--- config.mk ---
export PLATFORM = asap7
export DESIGN_NAME = uart_rx_ctrl
export DESIGN_NICKNAME = d
export VERILOG_FILES = /design/src/rtl/uart_rx_ctrl.sv
export SDC_FILE = /design/constraint.sdc
export NUM_CORES = 1
export LEC_CHECK = 0
export ABC_AREA = 1
export BUFFER_PORTS_ARGS = -buffer_cell BUFx2_ASAP7_75t_R
export CORE_UTILIZATION = 30
export CORNER = WC
export DETAILED_ROUTE_END_ITERATION = 8
export GPL_TIMING_DRIVEN = 0
export SYNTH_ARGS = -nofsm -noshare
export SYNTH_HDL_FRONTEND = slang
export SYNTH_SLANG_ARGS = --single-unit
--- constraint.sdc ---
# times in ps, capacitances in fF
create_clock -name clk -period 620 [get_ports clk]
set_input_delay 31 -clock clk [delete_from_list [all_inputs] [get_ports clk]]
set_output_delay 31 -clock clk [all_outputs]
set_load 2 [all_outputs]
--- src/rtl/uart_rx_ctrl.sv ---
// Receive-side controller for receiver_top: drains received bytes into a FWFT FIFO,
// handshakes clear_flag after each frame and applies host config writes while the line is idle.
module uart_rx_ctrl #(
    parameter int         FIFO_DEPTH     = 8,
    parameter int         ADDR_W         = 3,
    parameter int         TIMEOUT_CYCLES = 40000,
    parameter logic [5:0] CFG_RESET      = 6'b000000
) (
    input  logic              clk,
    input  logic              reset,
    input  logic              rx,
    input  logic              flag_data_received,
    input  logic              flag_parity_error,
    input  logic [7:0]        data_exracted,
    output logic              clear_flag,
    output logic [5:0]        config_reg,
    input  logic              cfg_wr_en,
    input  logic [5:0]        cfg_wr_data,
    output logic              cfg_pending,
    input  logic              rd_en,
    output logic [7:0]        rd_data,
    output logic              rd_err,
    output logic              fifo_empty,
    output logic              fifo_full,
    output logic [ADDR_W:0]   fifo_count,
    output logic              overrun,
    input  logic              overrun_clr
);

    localparam int TO_W = (TIMEOUT_CYCLES > 2) ? $clog2(TIMEOUT_CYCLES) : 1;

    typedef enum logic [1:0] {
        ST_IDLE,
        ST_BUSY,
        ST_CAPTURE,
        ST_CLEAR
    } state_t;

    state_t            state;
    logic              rx_meta;
    logic              rx_s;
    logic              rx_s_prev;
    logic              rx_fall;
    logic [TO_W-1:0]   to_cnt;

    logic [8:0]        mem [FIFO_DEPTH];
    logic [ADDR_W-1:0] wr_ptr;
    logic [ADDR_W-1:0] rd_ptr;
    logic [ADDR_W:0]   count;
    logic              push;
    logic              pop;
    logic              capture;

    logic [5:0]        shadow;
    logic              cfg_apply;

    assign rx_fall = !rx_s && rx_s_prev;

    // Synchroniser, frame FSM and the registered clear_flag handshake.
    always_ff @(posedge clk) begin
        if (reset) begin
            rx_meta    <= 1'b1;
            rx_s       <= 1'b1;
            rx_s_prev  <= 1'b1;
            state      <= ST_IDLE;
            to_cnt     <= '0;
            clear_flag <= 1'b0;
        end else begin
            // NOTE: sequential state uses non-blocking assignments so every flop samples pre-edge values.
            rx_meta   <= rx;
            rx_s      <= rx_meta;
            rx_s_prev <= rx_s;
            case (state)
                ST_IDLE: begin
                    if (flag_data_received) begin
                        state <= ST_CAPTURE;
                    end else if (rx_fall) begin
                        state  <= ST_BUSY;
                        to_cnt <= '0;
                    end
                end
                ST_BUSY: begin
                    if (flag_data_received) begin
                        state <= ST_CAPTURE;
                    end else if (to_cnt == TO_W'(TIMEOUT_CYCLES - 1)) begin
                        state <= ST_IDLE;
                    end else begin
                        to_cnt <= to_cnt + TO_W'(1);
                    end
                end
                ST_CAPTURE: begin
                    state      <= ST_CLEAR;
                    clear_flag <= 1'b1;
                end
                ST_CLEAR: begin
                    if (!flag_data_received) begin
                        state      <= ST_IDLE;
                        clear_flag <= 1'b0;
                    end
                end
                default: begin
                    state      <= ST_IDLE;
                    clear_flag <= 1'b0;
                end
            endcase
        end
    end

    assign fifo_count = count;
    assign fifo_empty = (count == '0);
    assign fifo_full  = (count == (ADDR_W+1)'(FIFO_DEPTH));
    assign capture    = (state == ST_CAPTURE);
    assign pop        = rd_en && !fifo_empty;
    // A same-cycle pop frees the slot, so a full FIFO still accepts the captured byte.
    assign push       = capture && (!fifo_full || pop);

    assign rd_data = fifo_empty ? 8'h00 : mem[rd_ptr][7:0];
    assign rd_err  = fifo_empty ? 1'b0  : mem[rd_ptr][8];

    always_ff @(posedge clk) begin
        if (reset) begin
            wr_ptr  <= '0;
            rd_ptr  <= '0;
            count   <= '0;
            overrun <= 1'b0;
        end else begin
            if (push) wr_ptr <= wr_ptr + ADDR_W'(1);
            if (pop)  rd_ptr <= rd_ptr + ADDR_W'(1);
            case ({push, pop})
                2'b10:   count <= count + (ADDR_W+1)'(1);
                2'b01:   count <= count - (ADDR_W+1)'(1);
                default: count <= count;
            endcase
            if (capture && !push) begin
                overrun <= 1'b1;
            end else if (overrun_clr) begin
                overrun <= 1'b0;
            end
        end
    end

    // NOTE: storage has no reset; contents are only visible through the pointers, which are reset.
    always_ff @(posedge clk) begin
        if (!reset && push) begin
            mem[wr_ptr] <= {flag_parity_error, data_exracted};
        end
    end

    assign cfg_apply = (state == ST_IDLE) && rx_s && !flag_data_received && cfg_pending;

    always_ff @(posedge clk) begin
        if (reset) begin
            config_reg  <= CFG_RESET;
            shadow      <= 6'b000000;
            cfg_pending <= 1'b0;
        end else begin
            if (cfg_apply) begin
                config_reg <= shadow;
            end
            if (cfg_wr_en) begin
                shadow      <= cfg_wr_data;
                cfg_pending <= 1'b1;
            end else if (cfg_apply) begin
                cfg_pending <= 1'b0;
            end
        end
    end

endmodule

==> metrics.txt, run 1 <==
Hold Buf Count CTS=44; DR iter-0 viols=89; Final Critical Period=roughly 560 ps; syn nets=around 800; die area=between 300 and 400 um^2; YS warnings=1; Core Region=between 300 and 400 um^2; Area growth, synth to finish=17.6%; Synth Instances=roughly 780; clk root buf=BUFx4; critical setup path kind=flip-flop to primary output; Static Leak=1.29 uW; Netlist cell types=27; crit path cell chain=BUFx2 > INVx2 > BUFx2 > AO21x1 > AO21x1 > AO21x1 > AOI21x1 > BUFx2; via-per-instance ratio=approximately 6.4; final antenna-violating net count=0; GRT Util Overall=under 10%; Crit path max-delay family=buffers and inverters; final core occ=a little over a third; post-DP HPWL=1.41 mm; Regs by FF count=mem: 72 flops, to_cnt: 16 flops; Arr. time, crit path=roughly 530 ps; peak supply drop=2.25 mV; Congestion Overflow GR=0; Most flops, register=mem; RSZ-0062 raised after global routing=no; Post-CTS Resized=0; period utilisation layout=between 90% and 100%; CTS buffer count=17; # port buffers=45; RePlAce Congestion=0.566; first-pass GRT wire length=about 3.1 mm; post-synthesis sequential area ratio=37.6%; clock skew=~9 ps; worst hold-check path type=primary input to flip-flop; clock sink count=around 120; Worst setup SP type=flip-flop; Starting Density=a little under a third; worst hold slack=about 3.1 ps; ratio of cells with drive above 1 in the final layout=a little under a quarter; CTS tree=done; Final Max Slew Viols=0; MaxCap Viol Count=0; Max-slew headroom=between 20% and 30%; Mapped Avg Cell Area=roughly 0.12 um^2; Max Clock Freq=1.77 GHz; Crit. End Element=primary output; placed cell count=approximately 950; worst-path fanout max=10; endpoints failing hold=0; H-tree depth=4; Slew @ Worst Pin=227 ps; clock transition at the registers of the reported paths=26 ps; Final nets=~900; Post-Layout Cell Count=between 1k and 1.5k; die height=around 20 um; slowest CP cell=DFFHQNx1; I/O pin total=46; outcome=complete, no violations; largest net degree at the start of global routing=17; setup TNS=0 ps; DRT Wirelength=around 1.9 mm; number of global-route vias before repair=between 6k and 7k; DRC=0; Post-CTS Setup Bufs=0; setup violators final=0; Die Wd=19.7 um; max reg flops=slightly above 70; mapped cell area=93.9 um^2; Worst Path Buf+Inv=4; Via Count=roughly 6.5k; WP data required=between 500 and 600 ps; register bit total from synthesis=~120; critical path's largest stage delay=between 70 and 80 ps; clock buffer depth=2; drt pass-1 iters=3; Tot Pwr=around 660 uW; power per cell area=about 6000 mW/mm^2; Wirelength per Cell=approximately 1.9 um; row count=65; Clk Latency, worst-skew pair=~120 ps; # diodes=0
==> cell usage after synthesis <==
cell type | number | area share, %
AO21x1 | 125 | 12
DFFHQNx1 | 121 | 38
INVx1 | 119 | 5.5
NAND2x1 | 104 | 9.7
OAI21x1 | 84 | 10
AOI21x1 | 38 | 4.7
BUFx2 | 34 | 2.6
NAND3x1 | 29 | 5.0
NOR2x1 | 29 | 2.7
OA21x2 | 21 | 2.3
OR3x1 | 21 | 2.0
AND3x1 | 12 | 1.1
AND2x2 | 7 | 0.65
NAND2x2 | 6 | 0.93
INVx2 | 4 | 0.25
BUFx3 | 3 | 0.28
OA211x2 | 3 | 0.37
AND4x1 | 2 | 0.22
BUFx4f | 2 | 0.25
NOR2x2 | 2 | 0.31
NOR3x1 | 2 | 0.34
OR2x2 | 2 | 0.19
XOR2x2 | 2 | 0.34
AOI211x1 | 1 | 0.19
FAx1 | 1 | 0.22
INVx3 | 1 | 0.078
XNOR2x2 | 1 | 0.17
==> power by group <==
part	internal, uW	total (uW)	leakage, uW	switching [uW]
sequential	220	233	0.342	12.4
clock	144	227	0.122	82.7
combinational	85.9	199	0.825	113
total	450	659	1.29	208
==> routing by layer <==
| layer | track usage (%) | part of all wire, % | wire (um) |
|---|---|---|---|
| M7 | 0 | 0 | 0 |
| M6 | 0 | 0 | 0 |
| M5 | 1.45 | 1.7 | 34 |
| M4 | 1.68 | 5.4 | 106 |
| M3 | 13.5 | 51 | 997 |
| M2 | 14.0 | 42 | 811 |
==> final timing paths <==
check	startpoint	endpoint	slack, ps	cells past startpoint
setup / recovery	flip-flop	rd_data[3]	56	8
hold / removal	data_exracted[4]	mem[1][4]$_DFFE_PP_	3	4
setup reg to reg	state[0]$_SDFFE_PP0P_	mem[6][8]$_DFFE_PP_	109	9
hold reg to reg	rx_meta$_SDFF_PP1_	rx_s$_SDFF_PP1_	61	1
==> stage by stage <==
stage	instance area (um^2)	setup WS [ps]
floorplan	93.9	155
global placement	101	113
detailed placement	101	112
CTS	110	51.4
global route	110	29.8
finish	110	56.1
==> tightest hold or removal path, delay by kind of cell <==
family	cells	cell delay (ps)
AO/OA/AOI/OAI	1	22
buffers and inverters	3	97
==> kinds of logic after synthesis <==
family | after synthesis | share of synthesized area [%]
compound gates | 272 | 29.6
simple gates | 216 | 23.0
buf+inv | 163 | 9.03
flops | 121 | 37.6
fa+ha+maj | 1 | 0.217
xor+xnor | 3 | 0.512
==> placed cells by master (no fill, tap or decap) <==
| master | n |
|---|---|
| AOI211x1 | 1 |
| AND2x2 | 7 |
| NOR2x2 | 2 |
| XNOR2x2 | 1 |
| NAND2x1 | 104 |
| OA21x2 | 21 |
| BUFx4f | 2 |
| BUFx4 | 1 |
| INVx2 | 4 |
| BUFx10 | 18 |
| BUFx2 | 124 |
| DFFHQNx1 | 121 |
| NAND3x1 | 29 |
| INVx5 | 5 |
| AO21x1 | 125 |
| OAI21x1 | 84 |
| AOI21x1 | 38 |
| XOR2x2 | 2 |
| AND4x1 | 2 |
| OR3x1 | 21 |
| INVx3 | 4 |
| BUFx3 | 3 |
| OR2x2 | 2 |
| OA211x2 | 3 |
| CKINVDCx5p33 | 1 |
| BUFx24 | 3 |
| FAx1 | 1 |
| NAND2x2 | 6 |
| INVx1 | 119 |
| AND3x1 | 12 |
| NOR3x1 | 2 |
| NOR2x1 | 29 |
==> layout make-up <==
cell class                 instances  area [um^2]
buffer                            39         2.97
multi-input combinational        492         50.2
clock inverter                     9         1.05
fill                            1477          199
tap                              130         3.79
timing repair buffer              90         6.56
clock buffer                      22         5.09
sequential                       121         35.3
inverter                         124         5.51
Power figures use the tool's default switching activity.
==> run 2, diff against run 1 <==
--- a/config.mk
+++ b/config.mk
@@ -11,6 +11,7 @@
 export CORNER = WC
 export DETAILED_ROUTE_END_ITERATION = 8
 export GPL_TIMING_DRIVEN = 0
+export PLACE_DENSITY = 0.57
 export SYNTH_ARGS = -nofsm -noshare
 export SYNTH_HDL_FRONTEND = slang
 export SYNTH_SLANG_ARGS = --single-unit
==> run 2 against run 1 <==
Sequential share of layout area fell by 0.13 points. Combinational power barely moved. Power increased by 2.1%. Clock skew decreased by 1.2 ps. Core utilization grew 0.15 points. Global-route usage grew 0.10 points. First-iteration DRC count grew 7.9%. Critical path type unchanged. Design area grew 0.42%. Via count is 2.2% higher. Die area unchanged.
==> metrics.txt, run 2 (synthesis results as in run 1) <==
outcome=complete, no violations; final antenna-violating net count=0; RePlAce Congestion=~0.55; max reg flops=72; DRC=0; Worst setup SP type=flip-flop; Core Region=310 um^2; die area=a little under 400 um^2; I/O pin total=46; critical setup path kind=flip-flop to primary output; setup violators final=0; Worst Hold End=mem[7][4]$_DFFE_PP_; Crit. End Element=primary output; clock sink count=121; hold_sp=data_exracted[4]; Critical R2R Launch=state[0]$_SDFFE_PP0P_; CTS tree=done; clock buffer depth=2; R2R Setup Slk=between 100 and 150 ps; Clk Latency, worst-skew pair=approximately 120 ps; H-tree depth=4; most common cell after layout, fill and taps aside=BUFx2; post-DP HPWL=1.43 mm; period utilisation layout=between 90% and 100%; Arr. time, crit path=between 500 and 600 ps; FF-to-FF path depth=9; clock skew=around 7.6 ps; largest net degree at the start of global routing=17; Max-slew headroom=~30%; # port buffers=45; Max Clock Freq=approximately 1.8 GHz; # diodes=0; Most flops, register=mem; drt pass-1 iters=4; highest-count cells in the layout ignoring fill and taps=129 x BUFx2, 125 x AO21x1, 121 x DFFHQNx1; first-pass GRT wire length=roughly 3.1 mm; number of global-route vias before repair=6212; peak supply drop=around 2.2 mV; row count=65; Static Leak=~1.3 uW; Setup WS post-layout=about 59 ps; Post-Layout Cell Count=slightly above 1k; Slew @ Worst Pin=222 ps; GRT Util Overall=under 10%; MaxCap Viol Count=0; Final Critical Period=about 560 ps; Final Max Slew Viols=0; power per cell area=about 6100 mW/mm^2; Hold Path Stages=4; ratio of cells with drive above 1 in the final layout=between 20% and 30%; RSZ-0062 raised after global routing=no; DRT Wirelength=~2.0 mm; dpl ws=about 110 ps; CTS buffer count=17; via-per-instance ratio=approximately 6.5; Congestion Overflow GR=0; clock transition at the registers of the reported paths=about 23 ps; endpoints failing hold=0; placed cell count=approximately 950; Post-CTS Setup Bufs=0; worst-path fanout max=10; clk root buf=BUFx4; worst hold-check path type=primary input to flip-flop; die height=between 15 and 20 um; Die Wd=19.7 um; Regs by FF count=mem: 72 flops, to_cnt: 16 flops; Starting Density=~30%; WP data required=just under 600 ps; setup TNS=0 ps; DR iter-0 viols=96; Via Count=roughly 6.7k; Area growth, synth to finish=18.1%; worst flop-to-flop path endpoint=mem[6][8]$_DFFE_PP_; Final nets=911; Wirelength per Cell=between 1.5 and 2 um
run 2: changes by cell type in the layout (fill, tap and decap cells not counted), sizes merged:
| cell | before | now |
|---|---|---|
| INV | 132 | 129 |
| CKINVDC | 1 | 0 |
| BUF | 151 | 159 |
run 2: power breakdown:
part | switching (uW) | internal [uW] | leakage (uW)
combinational | 112 | 86.1 | 0.828
clock | 77.8 | 163 | 0.132
sequential | 12.4 | 221 | 0.342
run 2: worst max-delay path, cell delays in order, from the launching register on:
cell      delay (ps)
DFFHQNx1          72
BUFx2             56
INVx2             40
BUFx2             58
AO21x1            41
AO21x1            38
AO21x1            36
AOI21x1           22
BUFx2             41
run 2: metal layers:
metal | global-route usage, % | part of all wire (%) | wire, um
M2 | 14.7 | 43 | 848
M3 | 13.1 | 50 | 989
M4 | 1.62 | 5.2 | 104
M5 | 1.69 | 2.3 | 46
M6 | 0 | 0 | 0
M7 | 0 | 0 | 0
run 2: worst max-delay path by stage:
stage / from / end / slack (ps) / cells after the start
global route: flip-flop / rd_data[3] / 37 / 8
CTS: flip-flop / rd_data[1] / 59 / 8
floorplan: fifo_count[3]$_SDFFE_PP0P_ / mem[4][4]$_DFFE_PP_ / 155 / 9
detailed placement: state[0]$_SDFFE_PP0P_ / mem[0][7]$_DFFE_PP_ / 108 / 9
finish: flip-flop / rd_data[1] / 59 / 8
global placement: state[0]$_SDFFE_PP0P_ / mem[6][8]$_DFFE_PP_ / 106 / 9
run 2: through the flow:
stage	hold WS, ps	util, %	power [uW]	instance area, um^2
after floorplan	46.5	-	395	93.9
after global placement	70.5	32.6	435	101
after detailed placement	70.7	32.6	436	101
after CTS	0.0127	35.8	677	111
after global routing	0.338	35.8	696	111
final	2.70	35.8	673	111
run 2: area by class of cell:
cell class                 count  area [um^2]
tap                          130         3.79
clock inverter                 5        0.394
clock buffer                  27         5.99
fill                        1483          199
sequential                   121         35.3
inverter                     124         5.51
timing repair buffer          93         6.78
buffer                        39         2.97
multi-input combinational    492         50.2
run 2: what timing repair did:
action,4_1_cts,5_1_grt
resized for setup,0,0
hold buffers,47,1
endpoints found under the hold margin,81,1
setup endpoints to repair,0,0
==> run 3, diff against run 2 <==
==> constraint.sdc (replaced) <==
# times in ps, capacitances in fF
create_clock -name clk -period 548 [get_ports clk]
set_input_delay 27.4 -clock clk [delete_from_list [all_inputs] [get_ports clk]]
set_output_delay 27.4 -clock clk [all_outputs]
set_load 2 [all_outputs]
==> run 3 against run 2 <==
Critical path depth stayed put. Via count hardly changed. Design area is 0.82% higher. Clock-buffer cell count stayed put. Routed wire length hardly changed. Worst setup slack worse by 44 ps. Register-to-register slack worse by 68 ps. Highest routed layer unchanged. Sequential share of layout area is 0.26 points lower. Critical path type unchanged. Final cell count is 0.97% higher. Core utilization is 0.29 points higher.
==> metrics.txt, run 3 (synthesis results as in run 1) <==
outcome=complete, no violations; Final Max Slew Viols=0; DR iter-0 viols=95; Clk network pwr share=between 30 and 40%; die height=approximately 20 um; switching part of the total power=a little under a third; clock sink count=121; Via Count=about 6.7k; final antenna-violating net count=0; Crit. End Element=primary output; WP data required=between 500 and 600 ps; RePlAce Congestion=about 0.55; Regs by FF count=mem: 72 flops, to_cnt: 16 flops; Final Critical Period=approximately 530 ps; via-per-instance ratio=around 6.4; clock skew=between 7 and 8 ps; Final nets=around 920; design area=roughly 110 um^2; Max-slew headroom=just under 30%; # diodes=0; worst-path fanout max=10; peak supply drop=2.50 mV; drt pass-1 iters=4; period utilisation layout=97.2%; # port buffers=45; worst flop-to-flop path endpoint=mem[1][8]$_DFFE_PP_; Starting Density=between 30% and 40%; Worst setup SP type=flip-flop; DRT Wirelength=1.99 mm; max reg flops=just over 70; clock transition at the registers of the reported paths=between 20 and 25 ps; I/O pin total=46; Critical R2R Launch=fifo_count[2]$_SDFFE_PP0P_; post-DP HPWL=roughly 1.4 mm; MaxCap Viol Count=0; Slew @ Worst Pin=around 230 ps; worst hold-check path type=primary input to flip-flop; endpoints failing hold=0; largest net degree at the start of global routing=17; RSZ-0062 raised after global routing=no; Arr. time, crit path=just over 500 ps; setup violators final=0; Wirelength per Cell=around 1.9 um; Core Region=310 um^2; GRT Util Overall=6.44%; Post-Layout Cell Count=between 1k and 1.5k; Area growth, synth to finish=19.0%; row count=65; Clk Latency, worst-skew pair=123 ps; most common cell after layout, fill and taps aside=BUFx2; first-pass GRT wire length=approximately 3.1 mm; Gate power share=just under 30%; sequential power share=34.6%; Congestion Overflow GR=0; Static Leak=roughly 1.3 uW; die area=slightly below 400 um^2; power per cell area=6830 mW/mm^2; CTS tree=done; final core occ=a little over a third; Max Clock Freq=around 1.9 GHz; number of global-route vias before repair=roughly 6.2k; FF-to-FF path depth=9; CTS buffer count=17; setup TNS=0 ps; ratio of cells with drive above 1 in the final layout=approximately a quarter; worst hold slack=3.68 ps; critical setup path kind=flip-flop to primary output; Most flops, register=mem; highest-count cells in the layout ignoring fill and taps=133 x BUFx2, 125 x AO21x1, 121 x DFFHQNx1; H-tree depth=4; DRC=0; Psw=about 230 uW; clk root buf=BUFx4; post-placement cell area=a little over 100 um^2; Pint=around 530 uW; Die Wd=19.7 um; Critical path destination=rd_data[1]; placed cell count=approximately 950; R2R Setup Slk=slightly below 40 ps; Fillers=between 1k and 1.5k; clock buffer depth=2
==> run 3: cell types whose count changed in the layout (fill, tap and decap cells not counted), sizes merged <==
cell and change:
BUF +10
==> run 3: worst min-delay path by stage <==
stage,cells past startpoint,endpoint,from,slack (ps)
2_1_floorplan,2,mem[0][0]$_DFFE_PP_,data_exracted[0],43
3_3_place_gp,2,rx_meta$_SDFF_PP1_,rx,69
3_5_place_dp,2,rx_meta$_SDFF_PP1_,rx,69
4_1_cts,5,state[0]$_SDFFE_PP0P_,flag_data_received,0.9
5_1_grt,5,state[0]$_SDFFE_PP0P_,flag_data_received,2
6_report,5,state[0]$_SDFFE_PP0P_,flag_data_received,4
==> run 3: layout make-up <==
type | count | area, um^2 | area share (%)
plain buffers | 39 | 3.03 | 2.71
clock buffers | 27 | 5.99 | 5.36
clock inverters | 5 | 0.394 | 0.352
inverters | 124 | 5.54 | 4.96
multi-input cells | 492 | 50.2 | 44.9
flip-flops and latches | 121 | 35.3 | 31.6
well taps | 130 | 3.79 | 3.39
repair buffers | 103 | 7.60 | 6.79
==> run 3: through the flow <==
stage | total power, uW | worst slack (ps)
after floorplan | 446 | 83.2
after global placement | 492 | 34.1
after detailed placement | 493 | 35.9
after CTS | 767 | 8.40
after global routing | 789 | 0.348
final | 763 | 15.5
==> run 3: repair_timing <==
item / 4_1_cts / 5_1_grt
hold buffers: 51 / 0
setup buffers: 0 / 7
gates resized for setup: 3 / 3
setup endpoints to repair: 9 / 10
endpoints found under the hold margin: 87 / 0
pin swaps: 0 / 1
cloned: 0 / 0
==> run 3: power by group through the flow <==
stage	combinational (uW)	clock, uW	sequential [uW]
final	227	272	264
after global routing	241	283	265
after CTS	228	275	264
after detailed placement	222	0	271
after global placement	221	0	271
after floorplan	177	0	269
==> run 3: worst max-delay path: stages (launching register included) <==
cell	delay, ps
DFFHQNx1	74
BUFx3	45
INVx3	30
BUFx2	54
AO21x1	45
AO21x1	35
AO21x1	33
AOI21x1	23
BUFx2	41
==> run 3: metal layers <==
layer  vias to the layer above  track usage, %  routed length, um
M7                           -               0                  0
M6                           0               0                  0
M5                           0            1.69                 47
M4                          45            1.62                101
M3                         222            13.2                991
M2                        3657            14.7                848
M1                        2762               -                  -
